===== config.mk =====
export PLATFORM = asap7
export DESIGN_NAME = alu_writeback
export DESIGN_NICKNAME = d
export VERILOG_FILES = /design/src/rtl/alu_pkg.sv /design/src/rtl/alu_cond_check.sv /design/src/rtl/alu_writeback.sv
export SDC_FILE = /design/constraint.sdc
export NUM_CORES = 1
export LEC_CHECK = 0
export BUFFER_PORTS_ARGS = -buffer_cell BUFx4_ASAP7_75t_R
export CAP_MARGIN = 20
export CORE_ASPECT_RATIO = 1.4
export CORE_UTILIZATION = 40
export CORNER = WC
export DETAILED_ROUTE_END_ITERATION = 7
export PLACE_DENSITY = 0.71
export REMOVE_ABC_BUFFERS = 1
export SKIP_CTS_REPAIR_TIMING = 1
export SYNTH_ARGS = -nofsm -noshare
export SYNTH_HDL_FRONTEND = slang
export SYNTH_SLANG_ARGS = --single-unit

===== constraint.sdc =====
# times in ps, capacitances in fF
create_clock -name clk -period 560 [get_ports clk]
set_input_delay 112 -clock clk [delete_from_list [all_inputs] [get_ports clk]]
set_output_delay 112 -clock clk [all_outputs]
set_load 2 [all_outputs]

===== src/rtl/alu_pkg.sv =====
// Shared types and constants for the ALU execute/writeback slice:
// condition-code encoding, NZCV flag bit positions and default widths.
package alu_pkg;

    localparam int DATA_W = 4;
    localparam int CNT_W  = 8;

    localparam int FLAG_N = 0;
    localparam int FLAG_Z = 1;
    localparam int FLAG_C = 2;
    localparam int FLAG_V = 3;

    typedef enum logic [1:0] {
        COND_AL = 2'b00,
        COND_EQ = 2'b01,
        COND_NE = 2'b10,
        COND_MI = 2'b11
    } cond_e;

endpackage


===== src/rtl/alu_cond_check.sv =====
// Combinational condition-code evaluator: decides whether an op guarded by
// cond may commit given the current NZCV flags.
module alu_cond_check
    import alu_pkg::*;
(
    input  cond_e      cond,
    input  logic [3:0] flags,
    output logic       pass
);

    always_comb begin
        pass = 1'b0;
        unique case (cond)
            COND_AL: pass = 1'b1;
            COND_EQ: pass = flags[FLAG_Z];
            COND_NE: pass = ~flags[FLAG_Z];
            COND_MI: pass = flags[FLAG_N];
            default: pass = 1'b0;
        endcase
    end

endmodule


===== src/rtl/alu_writeback.sv =====
// Execute/writeback stage around the 4-bit ALU: operand register file,
// one-deep pending slot, condition-gated commit of result and flags.
// Optional macro FORWARD_EN: pending result bypassed to reads, in_ready tied high.
module alu_writeback #(
    parameter int DATA_W = alu_pkg::DATA_W,
    parameter int NREGS  = 4,
    parameter int CNT_W  = alu_pkg::CNT_W
) (
    input  logic                     clk,
    input  logic                     rst_n,
    input  logic [$clog2(NREGS)-1:0] rd_addr_a,
    input  logic [$clog2(NREGS)-1:0] rd_addr_b,
    output logic [DATA_W-1:0]        rd_data_a,
    output logic [DATA_W-1:0]        rd_data_b,
    input  logic                     in_valid,
    output logic                     in_ready,
    input  logic [DATA_W:0]          Risultato,
    input  logic [3:0]               ALUflags,
    input  logic [$clog2(NREGS)-1:0] dest_reg,
    input  logic [1:0]               cond,
    input  logic                     set_flags,
    output logic [3:0]               flags_q,
    output logic                     commit_valid,
    output logic [CNT_W-1:0]         op_count
);

    import alu_pkg::*;

    localparam int AW = $clog2(NREGS);

    logic [DATA_W-1:0] regs_q [NREGS];
    logic              pend_v_q, pend_v_d;
    logic [DATA_W-1:0] pend_res_q;
    logic [3:0]        pend_flags_q;
    logic [AW-1:0]     pend_dest_q;
    cond_e             pend_cond_q;
    logic              pend_set_q;
    logic [CNT_W-1:0]  cnt_q, cnt_d;
    logic              accept;
    logic              pass;
    logic              commit;

    // The carry-out only reaches architectural state through the C flag.
    logic unused_carry;
    assign unused_carry = Risultato[DATA_W];

    alu_cond_check u_cond (
        .cond  (pend_cond_q),
        .flags (flags_q),
        .pass  (pass)
    );

    assign accept   = in_valid & in_ready;
    assign commit   = pend_v_q & pass;
    assign pend_v_d = accept;
    assign cnt_d    = cnt_q + CNT_W'(1);

    always_ff @(posedge clk or negedge rst_n) begin
        if (!rst_n) begin
            for (int i = 0; i < NREGS; i++) regs_q[i] <= '0;
            flags_q      <= '0;
            cnt_q        <= '0;
            pend_v_q     <= 1'b0;
            pend_res_q   <= '0;
            pend_flags_q <= '0;
            pend_dest_q  <= '0;
            pend_cond_q  <= COND_AL;
            pend_set_q   <= 1'b0;
        end else begin
            if (commit) begin
                regs_q[pend_dest_q] <= pend_res_q;
                if (pend_set_q) flags_q <= pend_flags_q;
                cnt_q <= cnt_d;
            end
            pend_v_q <= pend_v_d;
            if (accept) begin
                pend_res_q   <= Risultato[DATA_W-1:0];
                pend_flags_q <= ALUflags;
                pend_dest_q  <= dest_reg;
                pend_cond_q  <= cond_e'(cond);
                pend_set_q   <= set_flags;
            end
        end
    end

    assign commit_valid = commit;
    assign op_count     = cnt_q;

`ifdef FORWARD_EN
    assign in_ready = 1'b1;

    // Only a pending op that is about to commit may be bypassed.
    always_comb begin
        rd_data_a = regs_q[rd_addr_a];
        rd_data_b = regs_q[rd_addr_b];
        if (commit && (rd_addr_a == pend_dest_q)) rd_data_a = pend_res_q;
        if (commit && (rd_addr_b == pend_dest_q)) rd_data_b = pend_res_q;
    end
`else
    assign in_ready  = ~pend_v_q;
    assign rd_data_a = regs_q[rd_addr_a];
    assign rd_data_b = regs_q[rd_addr_b];
`endif

endmodule

-- Word-level counts from Yosys, hierarchy flattened
Cells that the tools add are included.
- $add $sub $neg: 1
- bitwise gates (word level): 7
- multiplexer cells: 10
- order comparisons: 4
- reduce and logical (&&, ||, !) cells: 3
- equal/unequal tests: 3
- operators with widths (cell ; count):
    4-bit two-way mux ; 5
    4-bit binary-select mux with 2-bit select ; 2
    16-bit bitwise mux ; 1
    3-bit greater-or-equal comparator, second input constant ; 3
    2-bit NOT with 3-bit output ; 3
    8-bit by 1-bit adder with 8-bit output, second input constant ; 1
    4-bit demux with 2-bit select ; 1
    2-bit == test, second input constant ; 2
    1-bit case mux with 4 select lines ; 1
    3-bit by 1-bit < comparator with 1-bit output, second input constant ; 1
    1-bit AND ; 2
    2-bit by 1-bit == test with 1-bit output, second input constant ; 1
    2-bit zero test ; 1
    1-bit NOT ; 2
    2-bit AND reduction ; 1
    1-bit logical AND ; 1
- input port bits: 21
- register bits: 42
- output and inout bits: 22

-- Longest topological paths before layout
Gate-level depths: netlist (run 1).
- word-level depth: 6
- mapped depth: 5
- mapped depth without buffers: 4

-- Hierarchy
Synthesis (run 1) repeated with hierarchy kept, for this count alone.
- cells, all modules: 221
- area total of the unflattened synthesis: 31.055 µm²
- by module, submodules not included (module ; area each (µm²) ; cells each ; seq. area each (µm²) ; instances):
    alu_writeback ; 30.691 ; 217 ; 15.921 ; 1
    alu_cond_check ; 0.364 ; 4 ; 0.000 ; 1

-- Least setup slack after synthesis (run 1)
No wires, ideal clock.
- path type: input to output
- start point: input rd_addr_a[1]
- end point: output rd_data_a[0]
- required time: 448.0 ps
- stages: 4
- path slack: 148.6 ps
- arrival time: 299.4 ps
- cells stage by stage: BUFx2 -> BUFx2 -> OA211x2 -> AO21x1
- word-level cells in the longest chain between the ends: 4
- RTL lines (element ; RTL line ; text):
    start: declaration ; alu_writeback.sv:11 ; input logic [$clog2(NREGS)-1:0] rd_addr_a,
    2-bit NOT with 3-bit output (not written as such) ; alu_writeback.sv:101 ; assign rd_data_a = regs_q[rd_addr_a];
    4-bit binary-select mux with 2-bit select ; alu_writeback.sv:101 ;
    4-bit two-way mux (not written as such) (2 in series) ; alu_writeback.sv:101 ;
    end: declaration ; alu_writeback.sv:13 ; output logic [DATA_W-1:0] rd_data_a,
No other way between the ends. The select of a mux whose other input is x is not followed.

-- Final worst setup path (run 1)
- start point: register pend_cond_q[1]
- end point: output commit_valid
- word-level cells in the longest chain between the ends: 3
- elaborated cells on any way between the ends: 6
- RTL lines (element ; RTL line ; text):
    start: declaration ; alu_writeback.sv:36 ; cond_e pend_cond_q;
    start signal: assignment ; alu_writeback.sv:80 ; pend_cond_q <= cond_e'(cond);
    2-bit == test (tied with other cells) ; alu_cond_check.sv:13 ; unique case (cond)
    1-bit case mux with 4 select lines (*) ; alu_cond_check.sv:13 ;
    1-bit AND (*) ; alu_writeback.sv:54 ; assign commit = pend_v_q & pass;
    end: declaration ; alu_writeback.sv:23 ; output logic commit_valid,
Mark *: on every way between the ends. The rest lies on a longest branch, timed or not.

==> out/results.ini, run 1 <==
[setup_path]
cp-end-kind=primary output
path_cells=NOR3x1, AO211x2, AND2x2, BUFx4
r2r_cells=4
crit_arrival_ps=392
path_buf_inv=1
regToRegSetupSlack_ps=152
r2r-end=pend_set_q$_DFFE_PN0P_
path_class=reg -> out
worst_setup_path_start_kind=flip-flop
cp_max_fo=6
reg2reg_from=pend_v_q$_DFF_PN0_
max_stage_delay_ps=131
cp_slowest_cell=DFFASRHQNx1
crit_required_ps=448
crit_family=flip-flops

[timing]
tns_ps=0
final-max-slew-violation-count=0
finalWorstSetupSlack_ps=56.0
fmax_mhz=1980
max_slew_margin_pct=49.3
min_period_ps=504
skew_ps=10.2
tightest_slew_ps=162
finalHoldViolCount=0
setup_viol=0
timing.final.crit_share_pct=90.0
rsz0062_at_grt=no

[placed_design]
dp_hpwl_um=423
post_dp_cell_area_um2=40.0
post-place-ws_ps=135
globalplace.congestion=0.532
io_buffer_count=41

[synth]
synth_seq_area_share_pct=49.1
synthFlopType=DFFASRHQNx1
async_flop_share_pct=100
yosysUniqueCellTypes=26
yosys_warnings=1
yosys-top-cells-area=DFFASRHQNx1 49%, AO21x1 7.3%, AOI21x1 7.2%, OA21x2 5.7%, NOR2x1 4.6%
yosysTopAreaCell=DFFASRHQNx1
synth_seq_cells=42
synth_top_area_share_pct=49.1
syn-instance-count=217
avgSynthCellArea_um2=0.150
syn_area_um2=32.5

[detailed_routing]
drtPass1Iterations=3
vias=2123
via_per_inst=5.62
ant_nets=0
dr.first_iter.drc_count=52
wl_per_cell_um=1.47
wirelength_um=557
drcViolationCount=0

[global_route]
grt_pass1_vias=2191
grt_pass1_wl_um=962
grt_use_total_pct=6.17
overflow=0
grt_max_degree=43

[finish]
drive_gt1_share_pct=31.0
nFillCells=433
layout.nets=320
design_area_um2=40.6
syn_to_final_growth_pct=25.1
diodes=0

[power_and_ir_drop]
vdd_drop_max_v=0.00168
leakagePower_nw=361
p_per_area_nw_per_um2=6970

[die]
die_x_um=9.61
num_rows=39
start_util_pct=40.8
core_um2=79.6
die-area_um2=122
ios=43
die_h_um=12.7

[clock_network]
clk_pin_slew_worst_paths_ps=63
cts.sinks=42
clockBufferDepth=2
numCtsBuffers=5
tritoncts=done
clockRootBuffer=BUFx2
insertion_delay_ps=85
htreeDepth=2

[min_path]
hold_class=in -> async

[run_status]
outcome=finished clean

[run]
max_cap_viol_count=0

synthesized netlist by cell type, types with 3 or more instances:
cell type / number
OA211x2: 8
OR2x2: 3
DFFASRHQNx1: 42
XNOR2x2: 4
OR3x1: 7
OR4x1: 3
NOR2x2: 4
XNOR2x1: 3
NOR2x1: 17
AND2x2: 3
AND3x1: 7
BUFx2: 4
NAND2x1: 12
INVx1: 24
BUFx6f: 3
OA21x2: 18
AOI21x1: 20
AO21x1: 27
per-stage QoR:
stage	util, %	hold slack [ps]	total power [mW]	std cells
3_5_place_dp	50.2	85.0	0.253	370
6_report	51.0	40.1	0.283	378
5_1_grt	51.0	41.0	0.295	378
4_1_cts	51.0	43.1	0.285	378
2_1_floorplan	-	80.9	0.213	250
3_3_place_gp	50.2	84.4	0.250	370
cell families (layout without fill, tap and decap cells):
kind of cell	Yosys count	in the layout	share of synthesized area, %
other	1	42	0.135
AO/OA/AOI/OAI	76	76	24.6
buffers and inverters	34	76	6.15
XOR/XNOR	7	7	3.59
flip-flops	42	42	49.1
AND/OR/NAND/NOR	57	57	16.4
layout make-up:
type | count | area [um2] | share of cell area [%]
clock buffers | 5 | 0.365 | 0.898
clock inverters | 3 | 0.248 | 0.611
inverters | 26 | 1.18 | 2.91
multi-input cells | 140 | 14.5 | 35.7
flip-flops and latches | 42 | 15.9 | 39.2
well taps | 78 | 2.27 | 5.60
tie cells | 42 | 1.84 | 4.53
repair buffers | 42 | 4.27 | 10.5
state kept, by name, indices dropped and copies added, names as in the netlist:
name          flops
regs_q           16
op_count          8
flags_q           4
pend_flags_q      4
pend_res_q        4
pend_cond_q       2
pend_dest_q       2
pend_set_q        1
pend_v_q          1
cell usage in the layout, fill, tap and decap left out, drive strengths merged, types with 7 or more instances in the layout:
| cell | synthesis | layout |
|---|---|---|
| AO21 | 27 | 27 |
| NAND2 | 12 | 12 |
| AND3 | 7 | 7 |
| XNOR2 | 7 | 7 |
| OR3 | 7 | 7 |
| DFFASRHQN | 42 | 42 |
| TIEHI | 1 | 42 |
| AOI21 | 20 | 20 |
| OA211 | 8 | 8 |
| BUF | 8 | 47 |
| OA21 | 18 | 18 |
| NOR2 | 21 | 21 |
| INV | 26 | 29 |
routing by layer:
metal / track usage (%) / vias up / wire length, um
M7: 0 / - / 0
M6: 0 / 0 / 0
M5: 2.18 / 0 / 18
M4: 2.63 / 22 / 47
M3: 13.0 / 89 / 300
M2: 12.3 / 1174 / 191
M1: - / 838 / -
where the power goes:
| group | leakage [nW] | switching (mW) | internal, mW |
|---|---|---|---|
| clock network | 8.60 | 0.0241 | 0.00949 |
| registers | 102 | 0.0234 | 0.0990 |
| logic | 251 | 0.0575 | 0.0690 |
worst max path at each step:
| stage | depth (start not counted) | startpoint | slack [ps] | to |
|---|---|---|---|---|
| final | 4 | pend_cond_q[1]$_DFFE_PN0P_ | 56 | commit_valid |
| after global routing | 4 | pend_cond_q[1]$_DFFE_PN0P_ | 36 | commit_valid |
| after CTS | 4 | pend_cond_q[1]$_DFFE_PN0P_ | 50 | commit_valid |
| after detailed placement | 5 | rd_addr_a[1] | 135 | rd_data_a[1] |
| after global placement | 5 | rd_addr_a[1] | 136 | rd_data_a[1] |
| after floorplan | 4 | pend_cond_q[1]$_DFFE_PN0P_ | 39 | op_count[3]$_DFFE_PN0P_ |
No activity file was read; power rests on OpenSTA's default activity.
==> run 2: changes to the inputs <==
Settings changed: PLACE_DENSITY 0.71 to default.
==> out/results.ini, run 2 (same netlist as run 1, synthesis figures left out) <==
[detailed_routing]
vias=2065  ; -2.7%
drtPass1Iterations=2  ; -1
via_per_inst=5.46  ; -2.7%
drcViolationCount=0  ; unchanged
wirelength_um=580  ; +4.1%
wl_per_cell_um=1.53  ; +4.1%
dr.first_iter.drc_count=44  ; -15%
ant_nets=0  ; unchanged

[timing]
finalWorstSetupSlack_ps=57.5  ; +1.44 ps
timing.final.crit_share_pct=89.7  ; -0.26 points
skew_ps=8.99  ; -1.21 ps
tightest_slew_ps=156  ; -6.45 ps
max_slew_margin_pct=51.3  ; +2.0 points
setup_viol=0  ; unchanged
rsz0062_at_grt=no
fmax_mhz=1990  ; +0.29%
tns_ps=0  ; unchanged
min_period_ps=503  ; -1.45 ps
final-max-slew-violation-count=0  ; unchanged
finalHoldViolCount=0  ; unchanged

[clock_network]
tritoncts=done
htreeDepth=2  ; unchanged
numCtsBuffers=5  ; unchanged
clockBufferDepth=2  ; unchanged
insertion_delay_ps=82  ; -3 ps
cts.sinks=42  ; unchanged
clockRootBuffer=BUFx2
clk_pin_slew_worst_paths_ps=59  ; -5 ps

[power_and_ir_drop]
vdd_drop_max_v=0.00162  ; -3.8%
p_per_area_nw_per_um2=7090  ; +1.8%
p_total_uw=289  ; +2.3%
leakagePower_nw=366  ; +1.3%

[setup_path]
max_stage_delay_ps=124  ; -7 ps
r2r_cells=5  ; +1
path_class=reg -> out
critPathMostFrequentCell=AND2x2
cp_slowest_cell=DFFASRHQNx1
worst_setup_path_start_kind=flip-flop
cp_max_fo=6  ; unchanged
r2r-end=op_count[3]$_DFFE_PN0P_
reg2reg_from=pend_cond_q[0]$_DFFE_PN0P_
crit_arrival_ps=391  ; about the same
regToRegSetupSlack_ps=155  ; +4 ps
path_buf_inv=1  ; unchanged
cp-end-kind=primary output
crit_required_ps=448  ; about the same
crit_family=flip-flops
path_cells=AND2x2, AO211x2, AND2x2, BUFx4

[die]
die-area_um2=122  ; unchanged
die_h_um=12.7  ; unchanged
ios=43  ; unchanged
start_util_pct=40.8  ; unchanged
die_x_um=9.61  ; unchanged
core_um2=79.6  ; unchanged
num_rows=39  ; unchanged

[placed_design]
post-place-ws_ps=135  ; +0.0870 ps
dp_hpwl_um=444  ; +4.8%
io_buffer_count=41  ; unchanged
globalplace.congestion=0.532  ; about the same

[finish]
drive_gt1_share_pct=31.0  ; unchanged
largest_register_ff_count=16  ; unchanged
top_register=regs_q
layout.nets=320  ; unchanged
nFillCells=463  ; +6.9%
diodes=0  ; unchanged
mostFrequentLayoutCells=42 x DFFASRHQNx1, 42 x TIEHIx1, 41 x BUFx4, 27 x AO21x1, 24 x INVx1
ff_latch_area_um2=15.9  ; unchanged
syn_to_final_growth_pct=25.7
multi_input_area_um2=14.5  ; unchanged
finalCoreUtilization_pct=51.2  ; +0.26 points

[run_status]
outcome=finished clean

[global_route]
grt_use_total_pct=6.30  ; +0.14 points
overflow=0  ; unchanged
grt_pass1_wl_um=971  ; +0.94%
grt_pass1_vias=2068  ; -5.6%
grt_max_degree=43  ; unchanged

[run]
max_cap_viol_count=0  ; unchanged

[min_path]
hold_class=in -> async

-- run 2: cell count changes in the layout (fill, tap and decap cells not counted), sizes merged --
cell	previous run	this run
BUF	47	50
INV	29	26
-- run 2: worst reg2reg max path: stages (launching register included) --
cell and delay, ps:
DFFASRHQNx1 124, AND2x2 51, AOI211x1 21, BUFx3 77, OR2x2 69, XNOR2x1 33
-- run 2: metrics by stage --
stage	cells	hold WS (ps)	cell area, um2
after floorplan	250	80.9	33.4
after global placement	370	84.8	40.0
after detailed placement	370	84.9	40.0
after CTS	378	50.0	40.8
after global routing	378	46.1	40.8
final	378	50.3	40.8
-- run 2: worst max path at each step --
stage / from / to / slack (ps) / cells past startpoint
after floorplan: pend_cond_q[1]$_DFFE_PN0P_ / op_count[3]$_DFFE_PN0P_ / 39 / 4
after global placement: rd_addr_a[1] / rd_data_a[3] / 136 / 5
after detailed placement: rd_addr_a[1] / rd_data_a[3] / 135 / 5
after CTS: pend_cond_q[0]$_DFFE_PN0P_ / commit_valid / 53 / 4
after global routing: pend_cond_q[1]$_DFFE_PN0P_ / commit_valid / 39 / 4
final: pend_cond_q[0]$_DFFE_PN0P_ / commit_valid / 57 / 4
-- run 2: area by class of cell --
| class | count | share of cell area [%] |
|---|---|---|
| clock buffer | 8 | 2.00 |
| sequential | 42 | 39.0 |
| tap | 78 | 5.58 |
| inverter | 26 | 2.89 |
| multi-input combinational | 140 | 35.5 |
| tie | 42 | 4.50 |
| timing repair buffer | 42 | 10.5 |
-- run 2: metal layers --
metal | routed length (um) | track usage (%) | share of wire, % | vias to the layer above
M7 | 0 | 0 | 0 | -
M5 | 22 | 2.42 | 3.8 | 0
M4 | 42 | 2.77 | 7.2 | 26
M1 | - | - | - | 840
M2 | 206 | 11.9 | 36 | 1124
M6 | 0 | 0 | 0 | 0
M3 | 309 | 13.7 | 53 | 75
-- run 2: power by group --
| group | internal [mW] | switching (mW) | total, mW |
|---|---|---|---|
| Clock | 0.0190 | 0.0213 | 0.0403 |
| Combinational | 0.0690 | 0.0570 | 0.126 |
| Sequential | 0.0989 | 0.0237 | 0.123 |
==> run 3: changes to the inputs <==
Settings changed: SYNTH_HIERARCHICAL from default to 1, SYNTH_MINIMUM_KEEP_SIZE from default to 0.
==> out/results.ini, run 3 <==
[run_status]
outcome=finished clean

[timing]
rsz0062_at_grt=no
final-max-slew-violation-count=0  ; unchanged
finalWorstSetupSlack_ps=72.2  ; +14.7 ps
timing.final.crit_share_pct=87.1  ; -2.6 points
skew_ps=8.36  ; -0.631 ps
tns_ps=0  ; unchanged
finalHoldViolCount=0  ; unchanged
min_period_ps=488  ; -14.7 ps
max_slew_margin_pct=50.5  ; -0.80 points
fmax_mhz=2050  ; +3.0%
setup_viol=0  ; unchanged
tightest_slew_ps=158  ; +2.56 ps

[setup_path]
cp-end-kind=primary output
regToRegSetupSlack_ps=117  ; -39 ps
r2r-end=regs_q[14]$_DFFE_PN0P_
cp_max_fo=4  ; -2
endpoint=commit_valid
reg2reg_from=pend_cond_q[0]$_DFFE_PN0P_
crit_required_ps=448  ; about the same
r2r_cells=7  ; +2
worst_setup_path_start_kind=flip-flop
critical_path.startpoint=flags_q[1]$_DFFE_PN0P_
path_class=reg -> out
crit_arrival_ps=376  ; -15 ps

[synth]
yosysUniqueCellTypes=19  ; -27%
syn_area_um2=31.1  ; -4.3%
yosysTopAreaCell=DFFASRHQNx1
synth_commonest_cells=42 x DFFASRHQNx1, 34 x INVx1, 29 x AO21x1, 29 x NAND2x1, 21 x OA21x2
yosys-top-cells-area=DFFASRHQNx1 51%, AO21x1 8.2%, NAND2x1 8.2%, OA21x2 6.9%, INVx1 4.8%
syn-instance-count=221  ; +1.8%
yosys_warnings=33  ; +32
synth_top_area_share_pct=51.3  ; +2.2 points
synth_seq_area_share_pct=51.3  ; +2.2 points
synth_seq_cells=42  ; unchanged
synthFlopType=DFFASRHQNx1
async_flop_share_pct=100  ; unchanged
synth_most_common_cell=DFFASRHQNx1
avgSynthCellArea_um2=0.141  ; -6.0%

[clock_network]
numCtsBuffers=5  ; unchanged
clockBufferDepth=2  ; unchanged
tritoncts=done
cts.sinks=42  ; unchanged
clockRootBuffer=BUFx2
insertion_delay_ps=82  ; about the same
clk_pin_slew_worst_paths_ps=56  ; -2 ps
htreeDepth=2  ; unchanged

[global_route]
grt_max_degree=43  ; unchanged
grt_pass1_wl_um=924  ; -4.8%
grt_pass1_vias=2043  ; -1.2%
grt_use_total_pct=6.28  ; -0.027 points
overflow=0  ; unchanged

[detailed_routing]
ant_nets=0  ; unchanged
vias=2050  ; -0.73%
dr_wl_m4_um=42  ; unchanged
wl_per_cell_um=1.46  ; -5.1%
wirelength_um=549  ; -5.3%
wl_m2_um=194  ; -5.8%
dr.first_iter.drc_count=16  ; -64%
wl_m3_um=292  ; -5.5%
via_per_inst=5.44  ; -0.46%
drtPass1Iterations=3  ; +1
top_layer_used=M5
drcViolationCount=0  ; unchanged

[finish]
mostFrequentLayoutCells=42 x DFFASRHQNx1, 42 x TIEHIx1, 41 x BUFx4, 34 x INVx1
nFillCells=430  ; -7.1%
ff_latch_area_um2=15.9  ; unchanged
diodes=0  ; unchanged
largest_register_ff_count=16  ; unchanged
drive_gt1_share_pct=29.9  ; -1.1 points
multi_input_area_um2=12.7  ; -12%
top_register=regs_q
syn_to_final_growth_pct=25.9
layout.nets=321  ; +0.31%

[die]
core_um2=75.9  ; -4.7%
ios=43  ; unchanged
start_util_pct=40.9  ; +0.15 points
die-area_um2=117  ; -3.5%
die_x_um=9.45  ; -1.7%
num_rows=38  ; -2.6%
die_h_um=12.4  ; -1.8%

[placed_design]
globalplace.congestion=0.518  ; -2.8%
io_buffer_count=41  ; unchanged
post-place-ws_ps=127  ; -7.80 ps
dp_hpwl_um=417  ; -6.1%

[run]
max_cap_viol_count=0  ; unchanged

[power_and_ir_drop]
p_per_area_nw_per_um2=6970  ; -1.7%
vdd_drop_max_v=0.00180  ; +12%
leakagePower_nw=344  ; -6.0%

[min_path]
hold_class=in -> async

-- run 3: logic make-up after synthesis --
group	share of synthesized area, %
compound gates	18.9
xor+xnor	3.19
buf+inv	7.56
flops	51.3
other cells	0.141
simple gates	18.9
-- run 3: cell type report --
type | instances | share of cell area (%)
Timing Repair Buffer | 42 | 10.9
Multi-Input combinational cell | 132 | 32.6
Sequential cell | 42 | 40.7
Tap cell | 76 | 5.67
Clock buffer | 7 | 1.30
Clock inverter | 1 | 0.186
Inverter | 35 | 3.95
Tie cell | 42 | 4.70
-- run 3: worst min-delay path by stage --
stage                                        from                 endpoint  slack, ps  depth (start not counted)
final                                       rst_n   regs_q[13]$_DFFE_PN0P_         49                          1
after global routing                        rst_n   regs_q[13]$_DFFE_PN0P_         45                          1
after CTS                                   rst_n   regs_q[13]$_DFFE_PN0P_         49                          1
after detailed placement  op_count[7]$_DFFE_PN0P_  op_count[7]$_DFFE_PN0P_        103                          2
after global placement    op_count[7]$_DFFE_PN0P_  op_count[7]$_DFFE_PN0P_        101                          2
after floorplan                             rst_n   flags_q[0]$_DFFE_PN0P_         84                          0
-- run 3: power by group --
group	internal (mW)	leakage, nW	switching [mW]
clock	0.0105	7.66	0.0214
combinational	0.0709	235	0.0493
sequential	0.0994	101	0.0208
-- run 3: metal layers --
| metal | global-route usage, % | vias to the layer above |
|---|---|---|
| M7 | 0 | - |
| M6 | 0 | 0 |
| M5 | 2.18 | 0 |
| M4 | 2.86 | 18 |
| M3 | 13.9 | 79 |
| M2 | 11.6 | 1130 |
| M1 | - | 823 |
-- run 3: through the flow --
step                power [mW]  std cells  hold slack [ps]  util, %  cell area, um2
CTS                      0.275        377             48.5     51.5            39.1
global placement         0.242        369              101     50.7            38.5
detailed placement       0.243        369              103     50.7            38.5
global route             0.285        377             45.3     51.5            39.1
floorplan                0.207        251             83.8        -            32.0
finish                   0.273        377             49.4     51.5            39.1
-- run 3: critical path: stages (launching register included) --
cell and delay (ps):
DFFASRHQNx1 96, INVx1 34, NOR2x1 21, AO221x1 57
AND2x2 42, BUFx4 44
